===== config.mk =====
export PLATFORM = ihp-sg13g2
export DESIGN_NAME = y_ctrl_flat
export DESIGN_NICKNAME = d
export VERILOG_FILES = /design/src/rtl/y_defs.sv /design/src/rtl/y_ctrl_if.sv /design/src/rtl/y_alu_dec.sv /design/src/rtl/y_ctrl.sv /design/src/flat_wrapper.sv
export SDC_FILE = /design/constraint.sdc
export NUM_CORES = 1
export LEC_CHECK = 0
export ABC_AREA = 1
export BUFFER_PORTS_ARGS = -buffer_cell sg13g2_buf_4
export CORE_MARGIN = 20
export CORE_UTILIZATION = 53
export DETAILED_ROUTE_END_ITERATION = 6
export PLACE_DENSITY = 0.95
export SETUP_SLACK_MARGIN = 0.4
export SYNTH_ARGS = -nofsm -noshare
export SYNTH_HDL_FRONTEND = slang
export SYNTH_SLANG_ARGS = --single-unit

===== constraint.sdc =====
create_clock -name clk -period 3.1 [get_ports clk]
set_clock_uncertainty 0.1 [all_clocks]
set_input_delay 0.31 -clock clk [delete_from_list [all_inputs] [get_ports clk]]
set_output_delay 0.31 -clock clk [all_outputs]
set_load 0.02 [all_outputs]

===== src/rtl/y_defs.sv =====
// rtl/y_defs.sv - shared state, opcode and ALU encodings for the y-series control unit
package y_defs;

  typedef enum logic [2:0] {
    ST_FETCH  = 3'd0,
    ST_DECODE = 3'd1,
    ST_EXEC   = 3'd2,
    ST_MEM    = 3'd3,
    ST_WB     = 3'd4,
    ST_HALT   = 3'd5
  } state_t;

  localparam logic [6:0] OP_R   = 7'h33;
  localparam logic [6:0] OP_I   = 7'h13;
  localparam logic [6:0] OP_LD  = 7'h03;
  localparam logic [6:0] OP_ST  = 7'h23;
  localparam logic [6:0] OP_BR  = 7'h63;
  localparam logic [6:0] OP_JAL = 7'h6F;

  localparam logic [2:0] ALU_AND = 3'b000;
  localparam logic [2:0] ALU_OR  = 3'b001;
  localparam logic [2:0] ALU_ADD = 3'b010;
  localparam logic [2:0] ALU_SUB = 3'b110;
  localparam logic [2:0] ALU_SLT = 3'b111;

  function automatic logic is_supported(input logic [6:0] opc);
    return opc inside {OP_R, OP_I, OP_LD, OP_ST, OP_BR, OP_JAL};
  endfunction

endpackage


===== src/rtl/y_ctrl_if.sv =====
// rtl/y_ctrl_if.sv - datapath-facing bundle between y_ctrl (master) and the yIF..yWB datapath (slave)
interface y_ctrl_if #(
  parameter int PC_W = 32
);
  logic [31:0]     ins;
  logic            zero;
  logic [PC_W-1:0] PCp4;
  logic [PC_W-1:0] branch;
  logic [PC_W-1:0] jTarget;
  logic [PC_W-1:0] PCin;
  logic            RegWrite;
  logic            ALUSrc;
  logic            Mem2Reg;
  logic            MemRead;
  logic            MemWrite;
  logic [2:0]      op;

  modport master (
    input  ins, zero, PCp4, branch, jTarget,
    output PCin, RegWrite, ALUSrc, Mem2Reg, MemRead, MemWrite, op
  );

  modport slave (
    output ins, zero, PCp4, branch, jTarget,
    input  PCin, RegWrite, ALUSrc, Mem2Reg, MemRead, MemWrite, op
  );
endinterface


===== src/rtl/y_alu_dec.sv =====
// rtl/y_alu_dec.sv - combinational ALU operation decode from the latched instruction fields
module y_alu_dec
  import y_defs::*;
(
  input  logic [6:0] opcode,
  input  logic [2:0] funct3,
  input  logic       bit30,
  output logic [2:0] op
);

  always_comb begin
    op = ALU_ADD;
    // loads and stores only ever need address arithmetic
    if (opcode != OP_LD && opcode != OP_ST) begin
      case (funct3)
        3'b000:  if (bit30 && opcode == OP_R) op = ALU_SUB;
        3'b111:  op = ALU_AND;
        3'b110:  op = ALU_OR;
        3'b010:  op = ALU_SLT;
        default: op = ALU_ADD;
      endcase
    end
  end

endmodule


===== src/rtl/y_ctrl.sv =====
// rtl/y_ctrl.sv - multi-cycle control FSM and PC register; Y_CTRL_PERF_EN adds instret/cycles counters
module y_ctrl
  import y_defs::*;
#(
  parameter logic [31:0] PC_RESET = 32'h28,
  parameter int          PC_W     = 32
) (
  input  logic        clk,
  input  logic        rst,
  input  logic        run,
  y_ctrl_if.master    dp,
`ifdef Y_CTRL_PERF_EN
  output logic [31:0] instret,
  output logic [31:0] cycles,
`endif
  output logic        retire,
  output logic        illegal
);

  state_t          state;
  logic [31:0]     ir;
  logic [PC_W-1:0] pc;
  logic            reg_write, alu_src, mem2reg, mem_read, mem_write;
  logic            retire_q, illegal_q;
  logic [2:0]      op_q, dec_op;
  logic [6:0]      opcode;
  logic            unused_ir_bits;

  assign opcode         = ir[6:0];
  assign unused_ir_bits = ^{ir[31], ir[29:15], ir[11:7]};

  y_alu_dec u_alu_dec (
    .opcode (opcode),
    .funct3 (ir[14:12]),
    .bit30  (ir[30]),
    .op     (dec_op)
  );

  always_ff @(posedge clk) begin
    if (rst) begin
      state     <= ST_FETCH;
      ir        <= '0;
      pc        <= PC_W'(PC_RESET);
      reg_write <= 1'b0;
      alu_src   <= 1'b0;
      mem2reg   <= 1'b0;
      mem_read  <= 1'b0;
      mem_write <= 1'b0;
      op_q      <= '0;
      retire_q  <= 1'b0;
      illegal_q <= 1'b0;
    end else begin
      // outputs are registered for the state being entered; pulses clear by default
      reg_write <= 1'b0;
      mem2reg   <= 1'b0;
      mem_read  <= 1'b0;
      mem_write <= 1'b0;
      retire_q  <= 1'b0;
      case (state)
        ST_FETCH: begin
          if (run) begin
            ir    <= dp.ins;
            state <= ST_DECODE;
          end
        end
        ST_DECODE: begin
          if (is_supported(opcode)) begin
            state    <= ST_EXEC;
            alu_src  <= !(opcode == OP_R || opcode == OP_BR);
            op_q     <= (opcode == OP_BR) ? ALU_SUB : dec_op;
            retire_q <= (opcode == OP_BR || opcode == OP_JAL);
          end else begin
            illegal_q <= 1'b1;
            state     <= ST_HALT;
          end
        end
        ST_EXEC: begin
          case (opcode)
            OP_R, OP_I: begin
              state     <= ST_WB;
              reg_write <= 1'b1;
              retire_q  <= 1'b1;
            end
            OP_LD: begin
              state    <= ST_MEM;
              mem_read <= 1'b1;
            end
            OP_ST: begin
              state     <= ST_MEM;
              mem_write <= 1'b1;
              retire_q  <= 1'b1;
            end
            OP_BR: begin
              state   <= ST_FETCH;
              pc      <= dp.zero ? dp.branch : dp.PCp4;
              alu_src <= 1'b0;
              op_q    <= '0;
            end
            default: begin
              state   <= ST_FETCH;
              pc      <= dp.jTarget;
              alu_src <= 1'b0;
              op_q    <= '0;
            end
          endcase
        end
        ST_MEM: begin
          if (opcode == OP_LD) begin
            state     <= ST_WB;
            reg_write <= 1'b1;
            mem2reg   <= 1'b1;
            mem_read  <= 1'b1;
            retire_q  <= 1'b1;
          end else begin
            state   <= ST_FETCH;
            pc      <= dp.PCp4;
            alu_src <= 1'b0;
            op_q    <= '0;
          end
        end
        ST_WB: begin
          state   <= ST_FETCH;
          pc      <= dp.PCp4;
          alu_src <= 1'b0;
          op_q    <= '0;
        end
        ST_HALT: begin
        end
        default: state <= ST_HALT;
      endcase
    end
  end

  assign dp.PCin     = pc;
  assign dp.RegWrite = reg_write;
  assign dp.ALUSrc   = alu_src;
  assign dp.Mem2Reg  = mem2reg;
  assign dp.MemRead  = mem_read;
  assign dp.MemWrite = mem_write;
  assign dp.op       = op_q;
  assign retire      = retire_q;
  assign illegal     = illegal_q;

`ifdef Y_CTRL_PERF_EN
  always_ff @(posedge clk) begin
    if (rst) begin
      instret <= '0;
      cycles  <= '0;
    end else begin
      if (state != ST_HALT) cycles <= cycles + 32'd1;
      if (retire_q) instret <= instret + 32'd1;
    end
  end
`endif

endmodule


===== src/flat_wrapper.sv =====
// flat-port wrapper written by rule: the top's interface ports become plain ports
module y_ctrl_flat import y_defs::*;
#(
  parameter logic [31:0] PC_RESET = 32'h28,
  parameter int          PC_W     = 32
)
  (clk, rst, run, retire, illegal, dp_ins, dp_zero, dp_PCp4, dp_branch, dp_jTarget, dp_PCin, dp_RegWrite, dp_ALUSrc, dp_Mem2Reg, dp_MemRead, dp_MemWrite, dp_op);
  y_ctrl_if #(.PC_W(PC_W)) dp_i ();
  input  logic clk;
  input  logic rst;
  input  logic run;
  output logic retire;
  output logic illegal;
  input wire logic [$bits(dp_i.ins)-1:0] dp_ins;
  input wire logic [$bits(dp_i.zero)-1:0] dp_zero;
  input wire logic [$bits(dp_i.PCp4)-1:0] dp_PCp4;
  input wire logic [$bits(dp_i.branch)-1:0] dp_branch;
  input wire logic [$bits(dp_i.jTarget)-1:0] dp_jTarget;
  output wire logic [$bits(dp_i.PCin)-1:0] dp_PCin;
  output wire logic [$bits(dp_i.RegWrite)-1:0] dp_RegWrite;
  output wire logic [$bits(dp_i.ALUSrc)-1:0] dp_ALUSrc;
  output wire logic [$bits(dp_i.Mem2Reg)-1:0] dp_Mem2Reg;
  output wire logic [$bits(dp_i.MemRead)-1:0] dp_MemRead;
  output wire logic [$bits(dp_i.MemWrite)-1:0] dp_MemWrite;
  output wire logic [$bits(dp_i.op)-1:0] dp_op;
  assign dp_i.ins = dp_ins;
  assign dp_i.zero = dp_zero;
  assign dp_i.PCp4 = dp_PCp4;
  assign dp_i.branch = dp_branch;
  assign dp_i.jTarget = dp_jTarget;
  assign dp_PCin = dp_i.PCin;
  assign dp_RegWrite = dp_i.RegWrite;
  assign dp_ALUSrc = dp_i.ALUSrc;
  assign dp_Mem2Reg = dp_i.Mem2Reg;
  assign dp_MemRead = dp_i.MemRead;
  assign dp_MemWrite = dp_i.MemWrite;
  assign dp_op = dp_i.op;
  y_ctrl #(.PC_RESET(PC_RESET), .PC_W(PC_W)) u_core (.clk(clk), .rst(rst), .run(run), .dp(dp_i), .retire(retire), .illegal(illegal));
endmodule

After elaboration in Yosys (flattened, before gate mapping)
Cells that the tools add are included.

storage, ports and cells
  register bits = 76
  input bits = 132
  output and inout port bits = 42
  logic and storage cells = 87

operators by class
  reductions and logical operators = 23
  bitwise logic cells = 5
  muxes and demuxes = 28
  equal/unequal tests = 20

operators by type and width
  kind                                           count
  case mux 32 bit (3 select lines)               1
  two-way mux 32 bit                             2
  case mux 32 bit (2 select lines)               1
  two-way mux 3 bit                              9
  case mux 3 bit (4 select lines)                2
  case mux 3 bit (6 select lines)                1
  == test 7 x 6 -> 1 bit, second input constant  2
  == test 7 bit, second input constant           2
  == test 3 bit, second input constant           4
  OR reduction 2 bit                             6
  == test 3 x 2 -> 1 bit, second input constant  3
  two-way mux 1 bit                              8
  == test 7 x 2 -> 1 bit, second input constant  1
  == test 7 x 5 -> 1 bit, second input constant  1
  != test 7 x 2 -> 1 bit, second input constant  1
  != test 7 x 6 -> 1 bit, second input constant  1
  logical NOT 3 bit                              2
  != test 2 bit, second input constant           3
  case mux 3 bit (2 select lines)                1
  AND reduction 2 bit                            3
  nonzero test 6 bit                             1
  inverter 1 bit                                 5
  case mux 1 bit (4 select lines)                1
  AND reduction 4 bit                            1
  12 further kinds                               14

Depth between registers and ports, before layout
Gate-level depths: netlist of run 1.

  depth in word-level cells = 8
  depth in mapped cells = 11
  mapped depth without buffers = 11

Modules after synthesis
Synthesis of run 1 repeated with hierarchy kept, for this count alone.

second synthesis, totals
  cells, all modules = 456
  area total of the unflattened synthesis = 6018.3 µm²

by module, submodules not included
  module     cells each  seq. area each (µm²)  times used  area an instance (µm²)
  y_ctrl     438         2743.4                1           5878.6
  y_alu_dec  18          0.0                   1           139.7

Least setup slack after synthesis of run 1
Ideal clock, no wire load.

  kind = reg-to-reg
  start = register u_core.ir[4]
  end = register u_core.pc[14], in the netlist u_core.dp.PCin[14]
  setup slack = 1860 ps
  data required time = 2880 ps
  cell stages (with the launch flop) = 12
  library setup time = 120 ps
  clock period less this slack = 1240 ps
  data arrival time = 1020 ps
  buffers on the path = 3
  path through = dfrbpq_1 > inv_1 > nand3_1 > nor2_2 > buf_8 > inv_4 > o21ai_1 > buf_8 > buf_8 > a21oi_1 > nor3_1 > nor2_1

on the way
  cells in the longest elaborated chain, start to end = 4
  elaborated cells between the ends (all ways) = 11
  classes of those cells = 7 x eq/ne; 2 x mux; 2 x reduce/logical

RTL lines
  what                                                                     line                         source
  from (decl)                                                              y_ctrl.sv:21                 logic [31:0] ir;
  from (signal assigned)                                                   y_ctrl.sv:62                 ir <= dp.ins;
  == test 7 x 2 -> 1 bit, or another cell as far along                     y_ctrl.sv:78, y_ctrl.sv:108
  OR reduction 4 bit (no line)                                             n/a
  case mux 32 bit (2 select lines) or != test 2 bit (tied branches)        n/a
  case mux 32 bit (3 select lines) or AND reduction 3 bit (tied branches)  n/a
  to (signal assigned)                                                     y_ctrl.sv:95                 pc <= dp.zero ? dp.branch : dp.PCp4;
  to (signal assigned)                                                     y_ctrl.sv:116                pc <= dp.PCp4;
  to (signal assigned)                                                     y_ctrl.sv:123                pc <= dp.PCp4;
  to (decl)                                                                y_ctrl.sv:22                 logic [PC_W-1:0] pc;

Several ways; a longest one is shown, not always the timed one.
A chain may end at the register's enable or synchronous reset.

Worst setup path in the final report of run 1
  start = register u_core.state[1]
  end = register u_core.pc[25], in the netlist u_core.dp.PCin[25]

on the way
  cells in the longest elaborated chain, start to end = 3
  elaborated cells between the ends (all ways) = 8
  classes of those cells = 5 x eq/ne; 1 x mux; 2 x reduce/logical

RTL lines
  what                                                           line           source
  from (decl)                                                    y_ctrl.sv:20   state_t state;
  from (signal assigned)                                         y_ctrl.sv:41   state <= ST_FETCH;
  from (signal assigned)                                         y_ctrl.sv:63   state <= ST_DECODE;
  from (signal assigned)                                         y_ctrl.sv:68   state <= ST_EXEC;
  == test 3 x 2 -> 1 bit or == test 3 bit (tied branches)        y_ctrl.sv:59   case (state)
  != test 2 bit (no line) or nonzero test 3 bit (tied branches)  n/a
  AND reduction 3 bit (no line)                                  n/a
  to (signal assigned)                                           y_ctrl.sv:43   pc <= PC_W'(PC_RESET);
  to (signal assigned)                                           y_ctrl.sv:95
  to (signal assigned)                                           y_ctrl.sv:101  pc <= dp.jTarget;

Several ways; a longest one is shown, not always the timed one.

==> results.toml, run 1 <==
[worst_hold_path]
hold_path_class = "input port to flop"
min_delay_path_depth = 2

[floorplanning]
start_util = 0.559
dieArea_um2 = 21600
ioPinCount = 174
rows = 27
nWellTaps = 0
die_w_um = 147
core_area_um2 = 10900
die_y_um = 147

[timing]
worst_pin_slew_ps = 373
relSlewSlack = 0.851
finalSetupTns_ps = 0
setup_viol = 0
drv_slew = 0
drv_fanout = 0
hold_violations = 0
finalCriticalPeriod_ps = 2030
hold-worst-slack_ps = 121
rsz0062_at_grt = "false"
fmax_mhz = 492
finalCritPeriodShare = 0.655

[worst_setup_path]
cp_top_family = "buffers and inverters"
crit_buf_inv = 5
worst-setup-path-type = "flop to flop"
cp.arrival_ps = 2030
crit_path_top_delay_cell = "nor2_1"
path_cells = "inv_1 > nor3_1 > nor2_1 > nand2_1 > inv_1 > nor2_1 > buf_1 > buf_1 > buf_1 > o21ai_1 > a21oi_1"
rr_worst_depth = 11
worstSetupStartpointType = "flop"
cp_num_cells = 11
cp_max_fo = 8
crit_top_cell = "buf_1"
worstPathRequired_ps = 3100
slowest_delay_ps = 260
cp-end-kind = "flop"

[clocking]
cts_root_buf = "buf_4"
numCtsBuffers = 9
clk_path_buf_depth = 2
cts.sinks = 56
holdBufCountCts = 0
cts_resized = 0
postCtsSetupBuffers = 0
htreeDepth = 3
clock_latency_ps = 230
tritoncts = "done"
clk_pin_slew_ps = 50

[power_and_ir_drop]
leakage_nw = 202
power.density_nw_per_um2 = 200
vdd_drop_max_uv = 3010

[placed_design]
portBuffers = 152
dpl.hpwl_um = 13500
gp_congestion = 0.607

[synth]
yosysSeqAreaShare = 0.451
avgSynthCellArea_um2 = 13.8
synth-xor-area-share = 0.00239
synthesis.area_um2 = 6080
synthSimpleGateAreaFrac = 0.268
synth_comb_area_leader = "simple AND/OR/NAND/NOR gates"
ys_ff_latch = 56
yosys-mux-area-fraction = 0
yosysWarnings = 1
yosys.cell_types.count = 24
synth_compound_area_frac = 0.187
synth_cells = 440

[global_route]
track_usage = 0.0974
antenna_found_initial = 0
gr-total-overflow = 0
grt_pass1_wl_um = 23800
grt_start_max_net_pins = 9
grt_pass1_vias = 3559

[finish]
antennaDiodeCount = 0
fill_cells = 470
final_nets = 801
synthToLayoutAreaGrowth_pct = 43.1
drive_gt1_frac = 0.258

[run_status]
status = "complete, no violations"

[route]
firstDrtPassIters = 4
wl_um = 15700
drcViolationCount = 0
drt_iter0_markers = 208
drtAntennaViolNets = 0
routedWlPerCell_um = 23.5
viasPerCell = 5.46
vias = 3639

[flow_run]
drv_cap = 0
[power by group]
group / total [W] / switching [W] / internal [W]
Sequential: 0.00111 / 0.0000329 / 0.00107
Clock: 0.000249 / 0.000142 / 0.000107
Combinational: 0.000386 / 0.000196 / 0.000190
[placed cells by master (no fill, tap or decap)]
| cell | netlist | final |
|---|---|---|
| buf_4 | 2 | 161 |
| nand2_1 | 112 | 112 |
| a21oi_1 | 79 | 79 |
| dfrbpq_1 | 56 | 56 |
| tiehi | 1 | 56 |
| o21ai_1 | 46 | 46 |
| buf_1 | 14 | 39 |
| nor2b_1 | 37 | 37 |
| inv_1 | 23 | 23 |
| nor2_1 | 20 | 20 |
| nor3_1 | 13 | 13 |
| nand3_1 | 9 | 9 |
| nand2_2 | 3 | 3 |
| nor2_2 | 3 | 3 |
| and2_1 | 2 | 2 |
| inv_2 | 1 | 1 |
| nor2b_2 | 1 | 1 |
| nand2b_2 | 1 | 1 |
| inv_4 | 1 | 1 |
| xnor2_1 | 1 | 1 |
| nor4_1 | 1 | 1 |
| nand4_1 | 1 | 1 |
| buf_2 | 2 | 1 |
[final cells by class]
class,count,area (um^2),area share
Inverter,25,143,0.0165
Multi-Input combinational cell,329,2770,0.319
Timing Repair Buffer,192,2500,0.287
Sequential cell,56,2740,0.315
Tie cell,56,406,0.0467
Clock buffer,9,131,0.0150
[layer usage]
| layer | GRT usage | vias up | wire [um] |
|---|---|---|---|
| Metal2 | 0.260 | 1619 | 8430 |
| Metal5 | 0 | - | 11 |
| Metal1 | - | 1881 | - |
| Metal3 | 0.144 | 135 | 6520 |
| Metal4 | 0 | 4 | 721 |
[Yosys cell counts]
master    count  area [um^2]
nand2_1     112          813
a21oi_1      79          717
dfrbpq_1     56         2740
o21ai_1      46          417
nor2b_1      37          336
inv_1        23          125
nor2_1       20          145
buf_1        14          102
nor3_1       13          118
buf_8        11          259
nand3_1       9         81.6
nand2_2       3         32.7
nor2_2        3         32.7
and2_1        2         18.1
buf_2         2         18.1
buf_4         2         29.0
inv_2         1         7.26
inv_4         1         10.9
nand2b_2      1         14.5
nand4_1       1         10.9
nor2b_2       1         12.7
nor4_1        1         10.9
tiehi         1         7.26
xnor2_1       1         14.5
[state kept, by name (all words and copies together) (netlist names), 3 cells and up]
register,cells
u_core.state,3
u_core.ir,11
u_core.dp.PCin,32
u_core.dp.op,3
[metrics by stage]
step            util  area (um^2)  worst slack, ps  power (W)  instances
5_1_grt        0.800         8700              888    0.00181        667
3_3_place_gp   0.788         8570             1150    0.00148        658
4_1_cts        0.800         8700             1060    0.00175        667
2_1_floorplan      -         6480             1860    0.00133        495
3_5_place_dp   0.788         8570             1100    0.00150        658
6_report       0.800         8700             1070    0.00174        667
[path summary, 6_finish.rpt]
check                        from                  to  slack, ps
hold / removal                rst      u_core.illegal        120
setup reg to reg  u_core.state[1]  u_core.dp.PCin[25]       1070
setup / recovery  u_core.state[1]  u_core.dp.PCin[25]       1070
hold reg to reg    u_core.illegal      u_core.illegal        190
[worst register-to-register path: stages (launching register included)]
cell      delay, ps
dfrbpq_1        240
inv_1           110
nor3_1          170
nor2_1          110
nand2_1          80
inv_1            50
nor2_1          260
buf_1           220
buf_1           180
buf_1           200
o21ai_1         100
a21oi_1          90
[kinds of logic (layout without fill, tap and decap cells)]
kind of cell / after synthesis / count (layout)
AO/OA/AOI/OAI: 125 / 125
flip-flops: 56 / 56
AND/OR/NAND/NOR: 203 / 203
XOR/XNOR: 1 / 1
other: 1 / 56
buffers and inverters: 54 / 226
Note: power is estimated with default switching activity, not from simulation.
==> run 2: changes to the inputs <==
--- a/config.mk
+++ b/config.mk
@@ -8,9 +8,9 @@
 export ABC_AREA = 1
 export BUFFER_PORTS_ARGS = -buffer_cell sg13g2_buf_4
 export CORE_MARGIN = 20
-export CORE_UTILIZATION = 53
+export CORE_UTILIZATION = 44
 export DETAILED_ROUTE_END_ITERATION = 6
-export PLACE_DENSITY = 0.95
+export PLACE_DENSITY = 0.85
 export SETUP_SLACK_MARGIN = 0.4
 export SYNTH_ARGS = -nofsm -noshare
 export SYNTH_HDL_FRONTEND = slang
==> constraint.sdc (replaced) <==
create_clock -name clk -period 1.85 [get_ports clk]
set_clock_uncertainty 0.1 [all_clocks]
set_input_delay 0.185 -clock clk [delete_from_list [all_inputs] [get_ports clk]]
set_output_delay 0.185 -clock clk [all_outputs]
set_load 0.02 [all_outputs]
==> run 2 against run 1 <==
  * Sequential power grew 68%
  * Clock power grew 71%
  * Utilization shrank 9.8 points
  * Final cell count grew 5.4%
  * Register-to-register slack lost 700 ps
  * Critical path depth grew 2
  * Total power grew 74%
  * Largest cell class is now buffers
  * Largest power group unchanged
  * Highest routed layer is now Metal4
==> results.toml, run 2 (synthesized netlist as in run 1, its figures left out) <==
[placed_design]
dpl.hpwl_um = 13500
portBuffers = 152
dp_cells = 665
gp_congestion = 0.622

[clocking]
htreeDepth = 3
cts_root_buf = "buf_4"
numCtsBuffers = 9
tritoncts = "done"
clk_pin_slew_ps = 50
cts.sinks = 56
clock_latency_ps = 230
clk_path_buf_depth = 2

[global_route]
grt_pass1_vias = 3753
track_usage = 0.0896
grt_start_max_net_pins = 9
antenna_found_initial = 0
gr-total-overflow = 0
grt_pass1_wl_um = 24800

[timing]
finalCriticalPeriod_ps = 1490
relSlewSlack = 0.861
worst_pin_slew_ps = 348
hold_violations = 0
finalSetupTns_ps = 0
rsz0062_at_grt = "true"
setup_viol = 0
drv_slew = 0
drv_fanout = 0
hold-worst-slack_ps = 51.7
finalCritPeriodShare = 0.803
fmax_mhz = 673

[power_and_ir_drop]
leakage_nw = 325
vdd_drop_max_uv = 6130
power.density_nw_per_um2 = 325

[finish]
instances_no_fill = 703
multi_input_area_um2 = 2820
layout_commonest_cell = "buf_4"
mostFrequentLayoutCells = "buf_4 (168), nand2_1 (112), a21oi_1 (77), tiehi (56), dfrbpq_1 (48)"
antennaDiodeCount = 0
synthToLayoutAreaGrowth_pct = 53.4
fill_cells = 652
register_area_um2 = 2760
drive_gt1_frac = 0.313
largest_register_ffs = 32
final_nets = 837

[flow_run]
drv_cap = 0

[floorplanning]
die_y_um = 158
rows = 30
ioPinCount = 174
die_w_um = 158
core_area_um2 = 13300
nWellTaps = 0
dieArea_um2 = 24800
start_util = 0.458

[route]
routedWlPerCell_um = 23.8
drt_iter0_markers = 178
vias = 3688
drcViolationCount = 0
firstDrtPassIters = 4
wl_um = 16700
viasPerCell = 5.25
drtAntennaViolNets = 0

[worst_setup_path]
cp-end-kind = "flop"
worstSetupStartpointType = "flop"
worstPathRequired_ps = 1870
cp-startpoint = "u_core.ir[2]"
r2r-end = "u_core.dp.PCin[22]"
rrSetupSlack_ps = 360
r2r-start = "u_core.ir[2]"
cp_max_fo = 7
worst-setup-path-type = "flop to flop"
rr_worst_depth = 13
cp.arrival_ps = 1500
crit_path_end = "u_core.dp.PCin[22]"

[run_status]
status = "complete, no violations"

[worst_hold_path]
hold_path_class = "input port to flop"
## run 2: cell count changes in the layout (fill, tap and decap cells not counted), moves of 7 or more
cell,change
buf_2,+10
buf_8,+9
dfrbpq_1,-8
dfrbpq_2,+8
buf_1,+7
buf_4,+7
## run 2: where the power goes
group	total [W]	switching (W)	internal, W
Combinational	0.000752	0.000355	0.000397
Clock	0.000425	0.000245	0.000180
Sequential	0.00186	0.0000550	0.00180
## run 2: worst max-delay path, cell delays in order, from the launching register on
cell	delay [ps]
dfrbpq_2	200
nor2_2	100
buf_1	110
nand2_2	80
buf_8	90
nor2_2	90
inv_2	60
nand2_2	70
nor2_2	70
buf_8	100
buf_16	80
buf_16	70
o21ai_1	100
a21oi_1	50
## run 2: worst min-delay path by stage
stage	depth (start not counted)	to	startpoint	slack, ps
detailed placement	2	u_core.dp.op[1]	u_core.dp.op[1]	200
CTS	3	u_core.ir[2]	dp_ins[2]	40
floorplan	2	u_core.ir[30]	u_core.ir[30]	170
finish	3	u_core.ir[2]	dp_ins[2]	50
global route	3	u_core.ir[2]	dp_ins[2]	40
global placement	2	u_core.ir[30]	u_core.ir[30]	180
## run 2: repair_timing
action	in CTS	in global routing
endpoints found under the setup margin	32	39
gates resized for setup	29	37
hold endpoints to repair	3	0
hold buffers	1	0
pin swaps	6	15
setup buffers	14	14
gates cloned	0	0
## run 2: per-layer routing
metal	routed length, um	share of wire	global-route usage
Metal5	0	0	0
Metal2	8990	0.54	0.230
Metal3	6930	0.41	0.135
Metal4	814	0.049	0.00506
## run 2: final cells by class
cell class                      count  share of cell area
Timing Repair Buffer              228               0.328
Multi-Input combinational cell    329               0.302
Sequential cell                    56               0.296
Tie cell                           56              0.0436
Inverter                           25              0.0162
Clock buffer                        9              0.0140
## run 2: stage by stage
step / utilization / power, W / instance area (um^2) / worst slack [ps]
6_report: 0.702 / 0.00303 / 9320 / 364
3_3_place_gp: 0.652 / 0.00251 / 8660 / 315
4_1_cts: 0.678 / 0.00299 / 9010 / 382
3_5_place_dp: 0.652 / 0.00253 / 8660 / 243
2_1_floorplan: - / 0.00223 / 6480 / 610
5_1_grt: 0.702 / 0.00316 / 9320 / 269
==> run 3: changes to the inputs <==
--- a/config.mk
+++ b/config.mk
@@ -8,9 +8,9 @@
 export ABC_AREA = 1
 export BUFFER_PORTS_ARGS = -buffer_cell sg13g2_buf_4
 export CORE_MARGIN = 20
-export CORE_UTILIZATION = 44
+export CORE_UTILIZATION = 49
 export DETAILED_ROUTE_END_ITERATION = 6
-export PLACE_DENSITY = 0.85
+export PLACE_DENSITY = 0.89
 export SETUP_SLACK_MARGIN = 0.4
 export SYNTH_ARGS = -nofsm -noshare
 export SYNTH_HDL_FRONTEND = slang
==> constraint.sdc (replaced) <==
create_clock -name clk -period 1.4 [get_ports clk]
set_clock_uncertainty 0.1 [all_clocks]
set_input_delay 0.14 -clock clk [delete_from_list [all_inputs] [get_ports clk]]
set_output_delay 0.14 -clock clk [all_outputs]
set_load 0.02 [all_outputs]
==> run 3 against run 2 <==
  * Count of clock-buffer cells in the layout grew 6
  * Via count is 6.8% higher
  * Total power grew 41%
  * Register-to-register slack worse by 360 ps
  * Utilization increased by 16 points
  * First-iteration DRC count up 66%
  * Maximum frequency grew 6.3%
  * Clock power up 48%
  * Final cell count up 3.0%
  * Critical path depth down 1
==> results.toml, run 3 (synthesized netlist as in run 1, its figures left out) <==
[flow_run]
drv_cap = 0

[route]
viasPerCell = 5.44
firstDrtPassIters = 5
drcViolationCount = 0
routedWlPerCell_um = 25.2
vias = 3939
drtAntennaViolNets = 0
drt-metal2-wl_um = 9900
wl_metal4_um = 1180
dr_wl_metal3_um = 7170
drt_iter0_markers = 295
wl_um = 18300

[timing]
finalCriticalPeriod_ps = 1400
hold-worst-slack_ps = 19.1
worst_pin_slew_ps = 206
timing.final.ws_setup_ps = 2.67
relSlewSlack = 0.918
fmax_mhz = 716
drv_fanout = 0
setup_viol = 0
hold_violations = 0
drv_slew = 0
finalCritPeriodShare = 0.998
rsz0062_at_grt = "true"

[finish]
largest_register_ffs = 32
antennaDiodeCount = 0
instances_no_fill = 724
final_nets = 852
layout_commonest_cell = "buf_4"
final_util = 0.858
synthToLayoutAreaGrowth_pct = 65.6
drive_gt1_frac = 0.395
mostFrequentLayoutCells = "buf_4 (163), nand2_1 (96), a21oi_1 (68), tiehi (56), dfrbpq_1 (48)"

[worst_setup_path]
worstPathRequired_ps = 1420
cp.arrival_ps = 1420
cp_max_fo = 8
worst-setup-path-type = "flop to flop"
cp-end-kind = "flop"
worstSetupStartpointType = "flop"

[placed_design]
pre_cts_ws_ps = -109
gp_congestion = 0.622
portBuffers = 152
dp_cells = 675
dpl.hpwl_um = 13800

[global_route]
gr-total-overflow = 0
track_usage = 0.0970
grt_start_max_net_pins = 9
antenna_found_initial = 0
grt_pass1_wl_um = 25400
grt_pass1_vias = 3753

[clocking]
numCtsBuffers = 9
tritoncts = "done"
clock_latency_ps = 230
cts_root_buf = "buf_4"
htreeDepth = 3
clk_pin_slew_ps = 60
clk_path_buf_depth = 2
cts.sinks = 56

[floorplanning]
die_w_um = 151
die_y_um = 151
dieArea_um2 = 22900
start_util = 0.518
nWellTaps = 0
ioPinCount = 174
rows = 28
core_area_um2 = 11700

[power_and_ir_drop]
power.density_nw_per_um2 = 425
p_total_w = 0.00427
leakage_nw = 213
vdd_drop_max_uv = 4820

[run_status]
status = "complete, no violations"

[worst_hold_path]
hold_path_class = "input port to flop"
run 3: changes by cell type in the layout (fill, tap and decap cells not counted), moves of 8 or more:
cell,change
nand2_1,-16
nor2_1,-8
buf_8,+12
nor2_2,+8
buf_2,+10
nand2_2,+16
a21oi_1,-9
a21oi_2,+9
run 3: layout make-up:
| cell class | count | area (um^2) |
|---|---|---|
| timing repair buffer | 243 | 3560 |
| multi-input combinational | 329 | 3020 |
| sequential | 56 | 2760 |
| fill | 408 | 1670 |
| tie | 56 | 406 |
| clock buffer | 15 | 174 |
| inverter | 25 | 151 |
run 3: critical path: stages, from the launching register on:
cell and delay, ps:
dfrbpq_2 200, nand2_2 50, buf_1 70, nor2b_2 70, nand2_2 90, nor2_2 70, nand3_1 130, nand2_2 70
nor2_2 70, buf_8 110, buf_8 80, o21ai_1 110, a21oi_1 60
run 3: what timing repair did:
action                     CTS  global route
setup buffers               14            17
gates resized for setup     38            89
pin swaps                   10            37
setup endpoints to repair   53            56
hold buffers                 2             1
hold endpoints to repair     2             1
run 3: path summary, 6_finish.rpt:
| check | depth (start not counted) | to | start | slack, ps |
|---|---|---|---|---|
| max | 12 | u_core.dp.PCin[15] | u_core.ir[0] | 3 |
| min | 3 | u_core.ir[30] | dp_ins[30] | 20 |
| max reg2reg | 12 | u_core.dp.PCin[15] | u_core.ir[0] | 3 |
| min reg2reg | 2 | u_core.illegal | u_core.illegal | 210 |
run 3: per-layer routing:
layer	share of wire	track usage
Metal2	0.54	0.255
Metal3	0.39	0.143
Metal4	0.064	0.00415
Metal5	0.00088	0
run 3: stage by stage:
stage	TNS [ps]	cell area, um^2
after global placement	-580	8820
after global routing	-970	10100
after CTS	-18.8	9300
after detailed placement	-1640	8820
after floorplan	0	6560
final	0	10100
run 3: where the power goes:
group          switching, W  total [W]  internal (W)
logic              0.000535    0.00119      0.000654
clock network      0.000345   0.000630      0.000286
registers         0.0000755    0.00246       0.00238
total              0.000955    0.00427       0.00332
